`src/rtl/memory_pkg.sv`:
```
// rtl/memory_pkg.sv - shared SRAM frame layout, writer states and size helper
package memory_pkg;

   // Frame layout in the SRAM: byte count at address 0, payload from address 1
   localparam int COUNT_ADDR     = 0;
   localparam int DATA_BASE_ADDR = 1;

   typedef enum logic [2:0] {
      IDLE,
      RECV,
      FULL,
      COMMIT,
      FINISH,
      DONE
   } wr_state_e;

   // Largest payload that fits both the address space (minus the count slot)
   // and the count word itself
   function automatic int max_bytes(input int addr_width, input int data_width);
      int addr_lim;
      int data_lim;
      addr_lim = (1 << addr_width) - 1;
      data_lim = (1 << data_width) - 1;
      return (addr_lim < data_lim) ? addr_lim : data_lim;
   endfunction

endpackage

```
`src/rtl/memory_writer.sv`:
```
// rtl/memory_writer.sv - streaming length-prefixed frame writer into single-port SRAM
module memory_writer
   import memory_pkg::*;
#(
   parameter int DATA_WIDTH = 8,
   parameter int ADDR_WIDTH = 8
) (
   input  logic                  clk,
   input  logic                  resetn,
   input  logic                  start,
   input  logic [DATA_WIDTH-1:0] data_in,
   input  logic                  valid_in,
   input  logic                  last_in,
   output logic                  ready,
   output logic                  done,
   output logic                  overflow,
   output logic [DATA_WIDTH-1:0] count,
   output logic                  csb0,
   output logic                  web0,
   output logic [ADDR_WIDTH-1:0] addr0,
   output logic [DATA_WIDTH-1:0] din0
);

   localparam logic [DATA_WIDTH-1:0] MAX_COUNT =
      DATA_WIDTH'(max_bytes(ADDR_WIDTH, DATA_WIDTH));

   wr_state_e             state_q, state_d;
   logic                  ready_q, ready_d;
   logic                  done_q, done_d;
   logic                  overflow_q, overflow_d;
   logic [DATA_WIDTH-1:0] count_q, count_d;
   logic                  csb0_q, csb0_d;
   logic                  web0_q, web0_d;
   logic [ADDR_WIDTH-1:0] addr0_q, addr0_d;
   logic [DATA_WIDTH-1:0] din0_q, din0_d;
   logic [DATA_WIDTH-1:0] count_inc;
   logic                  accept;

   // ready_q is only ever high in RECV, so this is the RECV accept condition
   assign accept    = valid_in && ready_q;
   assign count_inc = count_q + DATA_WIDTH'(1);

   // Next-state and registered-output logic; SRAM strobes idle high unless writing
   always_comb begin
      state_d    = state_q;
      ready_d    = ready_q;
      done_d     = done_q;
      overflow_d = overflow_q;
      count_d    = count_q;
      csb0_d     = 1'b1;
      web0_d     = 1'b1;
      addr0_d    = addr0_q;
      din0_d     = din0_q;

      case (state_q)
         IDLE: begin
            if (start) begin
               count_d    = '0;
               overflow_d = 1'b0;
               ready_d    = 1'b1;
               state_d    = RECV;
            end
         end

         RECV: begin
            if (accept) begin
               csb0_d  = 1'b0;
               web0_d  = 1'b0;
               addr0_d = ADDR_WIDTH'(count_q) + ADDR_WIDTH'(DATA_BASE_ADDR);
               din0_d  = data_in;
               count_d = count_inc;
               if (last_in) begin
                  ready_d = 1'b0;
                  state_d = COMMIT;
               end else if (count_inc == MAX_COUNT) begin
                  ready_d = 1'b0;
                  state_d = FULL;
               end
            end
         end

         // Buffer exhausted: swallow beats until the frame's last one arrives
         FULL: begin
            ready_d = 1'b0;
            if (valid_in) begin
               overflow_d = 1'b1;
               if (last_in) begin
                  state_d = COMMIT;
               end
            end
         end

         COMMIT: begin
            csb0_d  = 1'b0;
            web0_d  = 1'b0;
            addr0_d = ADDR_WIDTH'(COUNT_ADDR);
            din0_d  = count_q;
            state_d = FINISH;
         end

         FINISH: begin
            done_d  = 1'b1;
            state_d = DONE;
         end

         // Hold results until start is released, so a held start cannot re-trigger
         DONE: begin
            if (!start) begin
               done_d  = 1'b0;
               state_d = IDLE;
            end
         end

         default: begin
            state_d = IDLE;
         end
      endcase
   end

   // State and output registers with asynchronous active-low reset
   always_ff @(posedge clk or negedge resetn) begin
      if (!resetn) begin
         state_q    <= IDLE;
         ready_q    <= 1'b0;
         done_q     <= 1'b0;
         overflow_q <= 1'b0;
         count_q    <= '0;
         csb0_q     <= 1'b1;
         web0_q     <= 1'b1;
         addr0_q    <= '0;
         din0_q     <= '0;
      end else begin
         state_q    <= state_d;
         ready_q    <= ready_d;
         done_q     <= done_d;
         overflow_q <= overflow_d;
         count_q    <= count_d;
         csb0_q     <= csb0_d;
         web0_q     <= web0_d;
         addr0_q    <= addr0_d;
         din0_q     <= din0_d;
      end
   end

   assign ready    = ready_q;
   assign done     = done_q;
   assign overflow = overflow_q;
   assign count    = count_q;
   assign csb0     = csb0_q;
   assign web0     = web0_q;
   assign addr0    = addr0_q;
   assign din0     = din0_q;

endmodule

```
`config.mk`:
```
export PLATFORM = ihp-sg13g2
export DESIGN_NAME = memory_writer
export DESIGN_NICKNAME = d
export VERILOG_FILES = /design/src/rtl/memory_pkg.sv /design/src/rtl/memory_writer.sv
export SDC_FILE = /design/constraint.sdc
export NUM_CORES = 1
export LEC_CHECK = 0
export BUFFER_PORTS_ARGS = -buffer_cell sg13g2_buf_2
export CORE_UTILIZATION = 45
export CTS_CLUSTER_DIAMETER = 40
export DETAILED_ROUTE_END_ITERATION = 8
export GPL_ROUTABILITY_DRIVEN = 1
export PLACE_DENSITY = 0.67
export SLEW_MARGIN = 0
export SYNTH_ARGS = -nofsm -noshare
export SYNTH_HDL_FRONTEND = slang
export SYNTH_SLANG_ARGS = --single-unit
```
`constraint.sdc`:
```
create_clock -name clk -period 3 [get_ports clk]
set_clock_uncertainty 0.15 [all_clocks]
set_input_delay 0.3 -clock clk [delete_from_list [all_inputs] [get_ports clk]]
set_output_delay 0.3 -clock clk [all_outputs]
set_load 0.01 [all_outputs]
```
==> Implementation_results.wiki, run 1 <==
{| class="wikitable"
! Metric !! Value
|-
| Tap cell count || 0
|-
| Min-delay worst type || flip-flop to flip-flop
|-
| Die extent in x || 115 um
|-
| Die Outline Area || between 10000 and 15000 um2
|-
| Sort of element at the end of the critical path || flip-flop
|-
| Cell depth of the worst min-delay path || 2
|-
| Biggest cell delay along the critical path || 0.34 ns
|-
| Power density normalized to cell area || 398 nW/um2
|-
| Ports placed on the boundary || 42
|-
| Maximum clock insertion buffer count || 2
|-
| # clock sinks || 31
|-
| Worst slew margin || 85.7%
|-
| Routed vias || about 1300
|-
| Run status || finished, final reports clean
|-
| Cell-by-cell listing of the critical path || nor2_2, nand4_1, buf_1, buf_1, mux2_1, mux2_1
|-
| Worst skew pair latency || 0.22 ns
|-
| Post CTS Setup Buffer Count || 0
|-
| Hold buffer count at cts || 0
|-
| Maximum operating frequency || 619 MHz
|-
| DRT antenna net count || 0
|-
| Per-cell routed wire length || 25.9 um
|-
| Count of placed standard cells including taps || 202
|-
| Commonest cells after routing, fill and taps aside || buf_2 (41), dfrbpq_1 (31), o21ai_1 (28)
|-
| Count of input and output buffers || slightly above 40
|-
| Max Cap Viol || 0
|-
| Max rail drop VDD || roughly 2.8 mV
|-
| Combined flip-flop and latch cell area || approximately 1500 um2
|-
| Grt ovf || 0
|-
| Post-synthesis sequential element count || 31
|-
| Worst setup path startpoint || state_q[1]
|-
| Setup violation total in the final timing report || 0
|-
| Drt via density || approximately 6
|-
| Vias in the first global route || 1337
|-
| Die span in y || 115 um
|-
| Global-route wire length before repair || 8520 um
|-
| Share of the synthesized area in the top cell type || 53.0%
|-
| Final period util || 53.9%
|-
| Number of max-fanout violations in the final report || 0
|-
| Area growth from synthesis to final layout || 17.9%
|-
| Placer congestion estimate || 0.473
|-
| Leakage power figure || 177 nW
|-
| Number of DRC violations after detailed-routing iteration 0 || 60
|-
| Final Net Count || around 230
|-
| Fin. Hold Viols || 0
|-
| Slowest-stage cell, CP || nand4_1
|-
| Wirelength, routed || approximately 5500 um
|-
| Number of instances in the synthesized netlist || between 150 and 200
|-
| Worst Path Class, Setup || flip-flop to flip-flop
|-
| Transition at the pin with the smallest max-transition slack || about 0.36 ns
|-
| Post-DP HPWL || about 4300 um
|-
| GRT Total Usage || 6.08%
|-
| Number of filler cells placed in the layout || roughly 350
|-
| Worst reg2reg path startpoint || state_q[1]
|-
| Number of levels in the clock H-tree || 3
|-
| Setup tns final || 0 ns
|-
| Critical path startpoint category || flip-flop
|-
| Most frequent standard cell in the layout excluding fill and tap cells || buf_2
|-
| Largest driver fanout on the critical path || 8
|-
| Gates resized, CTS repair || 0
|-
| Required time reported for the critical path endpoint || 2.95 ns
|-
| Remaining DRCs || 0
|-
| Top cell type by total area after synthesis || dfrbpq_1
|-
| Share of synthesized area occupied by flip-flops and latches || between 50% and 60%
|-
| Syn_area_per_cell || 18.4 um2
|-
| Inserted Clock Buffers || 9
|-
| Non-Filler Instances || 212
|-
| RSZ-0062 raised after global routing || false
|-
| Count of synthesis-stage warnings from yosys || 1
|-
| Clock tree from TritonCTS || built
|-
| Detailed Routing Iterations Pass 1 || 4
|-
| Post-route setup slack || 1.38 ns
|-
| Number of max-slew violations in the final report || 0
|-
| Number of antenna violations at the first check in global routing || 0
|-
| Area inside the core boundary || 5990 um2
|-
| Standard-cell rows || 20
|-
| Cell types occupying the most area after synthesis || dfrbpq_1 (53%), mux2_1 (11%), o21ai_1 (8.9%)
|-
| Total area of multi-input combinational cells || 1220 um2
|-
| Worst EP arrival || 1.56 ns
|-
| Final design utilization || 56.4%
|-
| Origin of the worst min-delay path || addr0[5]
|-
| Library cells used by synthesis || 26
|-
| Clock root cell || buf_4
|-
| Final critical-path required period || 1.62 ns
|-
| Initial Util || 47.8%
|-
| Total power draw || 1.34 mW
|-
| Pin count of the biggest net entering global routing || 9
|-
| Share of final-layout standard cells stronger than drive strength 1 || 24.5%
|-
| Clk pin slew, worst setup/hold paths || 0.04 ns
|-
| Path depth of the worst reg2reg path || 6
|-
| Count of antenna diodes in the layout || 0
|-
| Synthesized area || 2860 um2
|-
| Worst slack after detailed placement || about 1.4 ns
|-
| Net count after synthesis || 169
|}
[power breakdown]
part	internal [mW]	switching, mW
Combinational	0.186	0.196
Clock	0.111	0.0980
Sequential	0.710	0.0425
[metrics by stage]
step | area, um2 | hold slack [ns]
2_1_floorplan | 2860 | 0.142
3_3_place_gp | 3240 | 0.125
3_5_place_dp | 3240 | 0.132
4_1_cts | 3380 | 0.140
5_1_grt | 3380 | 0.132
6_report | 3380 | 0.141
[cell type report]
| cell class | count | share of cell area, % |
|---|---|---|
| multi-input combinational | 111 | 36.1 |
| clock inverter | 1 | 0.161 |
| inverter | 4 | 0.644 |
| timing repair buffer | 56 | 14.2 |
| sequential | 31 | 45.0 |
| clock buffer | 9 | 3.87 |
[cells by family after synthesis]
logic type	Yosys count	share of synthesized area [%]
DFF	31	53.0
xor gates and xnor gates	8	4.05
and+or+nand+nor	53	17.0
muxes	17	10.8
AOI/OAI and AO/OA	33	10.8
buffers and inverters	14	4.37
[state kept, by name, indices dropped and copies added (netlist names)]
signal / cells
count: 8
addr0: 8
state_q: 3
din0: 8
done: 1
overflow: 1
ready: 1
web0: 1
[synth_stat cells (all sizes together)]
library cell and n:
dfrbpq 31, o21ai 28, mux2 17, nand3 12, buf 10, nor2 9, nand2b 6, xnor2 6
nand2 5, nor2b 5, and2 4, inv 4, a21oi 3, nand3b 3, or2 3, nor3 2
nor4 2, xor2 2, a21o 1, a221oi 1, and4 1, nand4 1
[path summary, 6_finish.rpt]
| check | end | slack, ns |
|---|---|---|
| setup / recovery | din0[6] | 1.38 |
| hold / removal | addr0[5] | 0.14 |
| setup reg to reg | din0[6] | 1.38 |
| hold reg to reg | addr0[5] | 0.14 |
| max in group asynchronous | overflow | 2.05 |
| min in group asynchronous | din0[3] | 0.15 |
[critical path: cells and delay by family (launching register included)]
kind,cells,cell delay (ns)
buffers and inverters,2,0.41
and+or+nand+nor,2,0.43
muxes,2,0.29
DFF,1,0.23
[metal layers]
layer / wire length, um / global-route usage (%)
Metal5: 0 / 0
Metal3: 2650 / 9.84
Metal4: 104 / 0
Metal2: 2740 / 15.1
Power figures use the tool's default switching activity.
==> run 2, diff against run 1 <==
- ABC_AREA: unset -> 1
- clock period: 3 -> 1.5 ns (I/O delays scaled with it)
==> run 2 against run 1 <==
Against the previous run:
- sequential cell count unchanged
- first-iteration DRC count increased by 92%
- combinational power increased by 100%
- critical path depth increased by 3
- wire length increased by 1.8%
- final cell count increased by 14%
- setup slack got worse by 1.3 ns
- largest cell class unchanged
==> Implementation_results.wiki, run 2 <==
{| class="wikitable"
! Metric !! Value
|-
| Count of input and output buffers || 41 (unchanged)
|-
| Switching power of the nets || 0.753 mW (+120%)
|-
| Count of antenna diodes in the layout || 0 (unchanged)
|-
| Remaining DRCs || 0 (unchanged)
|-
| Vias in the first global route || 1419 (+6.1%)
|-
| Tap cell count || 0 (unchanged)
|-
| RSZ-0062 raised after global routing || false
|-
| Largest driver fanout on the critical path || 8 (unchanged)
|-
| Worst slew margin || 90.5% (+4.8 points)
|-
| CP Depth || 9 (+3)
|-
| Clk pin slew, worst setup/hold paths || 0.04 ns (about the same)
|-
| Metal4 Routed Length || 225 um (+120%)
|-
| Gr busiest metal || Metal2
|-
| Number of antenna violations at the first check in global routing || 0 (unchanged)
|-
| Final Net Count || 255 (+13%)
|-
| DRT antenna net count || 0 (unchanged)
|-
| Cell types occupying the most area after synthesis || dfrbpq_1 (56%), a21oi_1 (6.7%), o21ai_1 (6.7%)
|-
| Synthesized area || 2710 um2 (-5.3%)
|-
| Count of synthesis-stage warnings from yosys || 1 (unchanged)
|-
| Biggest cell delay along the critical path || 0.34 ns (about the same)
|-
| Net count after synthesis || 188 (+11%)
|-
| Syn_area_per_cell || 15.5 um2 (-16%)
|-
| Top cell type by total area after synthesis || dfrbpq_1
|-
| Wl on Metal2 || 3210 um (+17%)
|-
| Post-route setup slack || 0.119 ns (-1.26 ns)
|-
| Net switching fraction of the power || 26.8% (+1.7 points)
|-
| Cell depth of the worst min-delay path || 3 (+1)
|-
| Standard-cell rows || 20 (unchanged)
|-
| GRT Total Usage || 6.48% (+0.40 points)
|-
| Area inside the core boundary || 5840 um2 (-2.4%)
|-
| Die extent in x || 113 um (-1.9%)
|-
| Die Outline Area || 12700 um2 (-3.7%)
|-
| Cell-by-cell listing of the critical path || dlygate4sd3_1, buf_2, nand2_1, nor2_2, inv_2, nand2_2, buf_1, nor2_1, a21oi_1
|-
| GR Metal2 Demand/Resource || 18.3% (+3.2 points)
|-
| Combinational group share of total power || 27.7% (-0.8 points)
|-
| Routed vias || 1385 (+8.5%)
|-
| Flop pwr share || 57.8% (+1.8 points)
|-
| Maximum clock insertion buffer count || 2 (unchanged)
|-
| Ports placed on the boundary || 42 (unchanged)
|-
| Min-delay worst type || input port to flip-flop
|-
| Pin count of the biggest net entering global routing || 9 (unchanged)
|-
| Share of the synthesized area in the top cell type || 55.9% (+2.9 points)
|-
| Leading register cell type out of synthesis || dfrbpq_1
|-
| Clock share of power || 14.5% (-1.0 points)
|-
| Max Cap Viol || 0 (unchanged)
|-
| Share of final-layout standard cells stronger than drive strength 1 || 24.9% (+0.37 points)
|-
| Wirelength, routed || 5590 um (+1.8%)
|-
| Total area of multi-input combinational cells || 994 um2 (-19%)
|-
| Die span in y || 113 um (-1.9%)
|-
| Fin. Hold Viols || 0 (unchanged)
|-
| Commonest cells after routing, fill and taps aside || buf_2 (41), dfrbpq_1 (31), inv_1 (25)
|-
| Leakage power figure || 169 nW (-4.5%)
|-
| Metal4 track demand over resource || 0.153% (+0.15 points)
|-
| Run status || finished, final reports clean
|-
| Setup violation total in the final timing report || 0 (unchanged)
|-
| Slowest-stage cell, CP || dlygate4sd3_1
|-
| Number of levels in the clock H-tree || 3 (unchanged)
|-
| Library cells used by synthesis || 22 (-15%)
|-
| Number of max-fanout violations in the final report || 0 (unchanged)
|-
| Most frequent cells after synthesis || dfrbpq_1 (31), inv_1 (24), nor2_1 (23)
|-
| Global-route wire length before repair || 8810 um (+3.4%)
|-
| Gates resized, CTS repair || 0 (unchanged)
|-
| Share of synthesized area occupied by flip-flops and latches || 55.9% (+2.9 points)
|-
| Clock tree from TritonCTS || built
|-
| Worst Path Class, Setup || input port to flip-flop
|-
| Number of max-slew violations in the final report || 0 (unchanged)
|-
| Detailed Routing Iterations Pass 1 || 4 (unchanged)
|-
| Final period util || ~92%
|-
| Post CTS Setup Buffer Count || 0 (unchanged)
|-
| Clock root cell || buf_4
|-
| Transition at the pin with the smallest max-transition slack || 0.238 ns (-0.120 ns)
|-
| Post-synthesis sequential element count || 31 (unchanged)
|-
| Drt via density || 5.75 (-4.6%)
|-
| Sort of element at the end of the critical path || flip-flop
|-
| Post-DP HPWL || 4400 um (+2.6%)
|-
| Worst EP arrival || 1.32 ns (-0.24 ns)
|-
| Required time reported for the critical path endpoint || 1.44 ns (-1.51 ns)
|-
| Most frequent standard cell in the layout excluding fill and tap cells || buf_2
|-
| # clock sinks || 31 (unchanged)
|-
| Path depth of the worst reg2reg path || 8 (+2)
|-
| Combined flip-flop and latch cell area || 1520 um2 (unchanged)
|-
| Per-cell routed wire length || 23.2 um (-10%)
|-
| Initial Util || 46.5% (-1.4 points)
|-
| Critical path startpoint category || input port
|-
| Cell with the most instances after synthesis || dfrbpq_1
|-
| Grt ovf || 0 (unchanged)
|-
| Worst skew pair latency || 0.21 ns (about the same)
|-
| Placer congestion estimate || 0.485 (+2.5%)
|-
| Maximum operating frequency || 724 MHz
|-
| Number of buffers and inverters on the critical path || 4 (+2)
|-
| Final critical-path required period || 1.38 ns
|-
| Area growth from synthesis to final layout || 25.0%
|-
| Inserted Clock Buffers || 9 (unchanged)
|-
| Number of DRC violations after detailed-routing iteration 0 || 115 (+92%)
|-
| Cell family with the largest share of critical-path delay || buffers and inverters
|-
| Metal3 track demand over resource in global routing || 8.75% (-1.1 points)
|-
| Number of instances in the synthesized netlist || 175 (+12%)
|-
| Internal power consumption || 2.06 mW (+100%)
|-
| Worst slack after detailed placement || 0.139 ns (-1.22 ns)
|-
| Max rail drop VDD || 14.3 mV (+400%)
|-
| Number of filler cells placed in the layout || 338 (-2.6%)
|-
| Power density normalized to cell area || 828 nW/um2 (+110%)
|-
| Total length of routed Metal3 wires || 2150 um (-19%)
|-
| Setup tns final || 0 ns (unchanged)
|}
==> run 2: changes by cell type in the layout (fill, tap and decap cells not counted), moves of 8 or more <==
cell           previous run  this run
mux2_1                   17         0
a21oi_1                   3        20
dlygate4sd3_1             0         9
nand2_1                   5        20
nor2_1                    8        23
inv_1                     5        25
o21ai_1                  28        20
==> run 2: area by class of cell <==
cell class                      instances  area share (%)
Timing Repair Buffer                   61            17.6
Inverter                               26            4.28
Clock inverter                          1           0.160
Clock buffer                            9            3.85
Multi-Input combinational cell        113            29.3
Sequential cell                        31            44.8
==> run 2: logic make-up after synthesis <==
kind of cell	share of synthesized area, %
and+or+nand+nor	22.3
AOI/OAI and AO/OA	14.3
DFF	55.9
buffers and inverters	7.42
==> run 2: repair_timing <==
action                                  4_1_cts  5_1_grt
hold endpoints to repair                      8        2
hold buffers                                  8        1
endpoints found under the setup margin        0        0
==> run 2: path summary, 6_finish.rpt <==
check                            from        to  slack (ns)
min                        data_in[1]   din0[1]        0.01
max                          valid_in   din0[3]        0.12
min in group asynchronous      resetn     ready        0.37
max in group asynchronous      resetn  addr0[1]        0.52
min reg2reg                  overflow  overflow        0.15
max reg2reg                state_q[1]   din0[3]        0.13
==> run 2: worst min-delay path, cell delays in order <==
cell and delay, ns:
buf_2 0.06, a21oi_1 0.07, a21oi_1 0.07
==> run 2: metrics by stage <==
stage / utilization, % / hold slack (ns) / std cells / power, mW / cell area, um2
after floorplan: - / 0.0970 / 175 / 2.08 / 2710
after global placement: 53.2 / 0.132 / 222 / 2.37 / 3110
after detailed placement: 53.2 / 0.139 / 222 / 2.41 / 3110
after CTS: 57.8 / 0.00513 / 240 / 2.83 / 3380
after global routing: 58.1 / 0.0125 / 241 / 2.98 / 3390
final: 58.1 / 0.00954 / 241 / 2.81 / 3390
==> run 2: power groups by stage <==
stage	combinational [mW]	clock, mW	sequential [mW]
after floorplan	0.419	0	1.66
after global placement	0.744	0	1.63
after detailed placement	0.771	0	1.64
after CTS	0.789	0.416	1.63
after global routing	0.876	0.453	1.65
final	0.778	0.407	1.62
==> run 2: per-layer routing <==
metal | share of wire [%] | up-vias
Metal1 | - | 731
Metal2 | 57 | 616
Metal3 | 39 | 38
Metal4 | 4.0 | 0
Metal5 | 0 | -
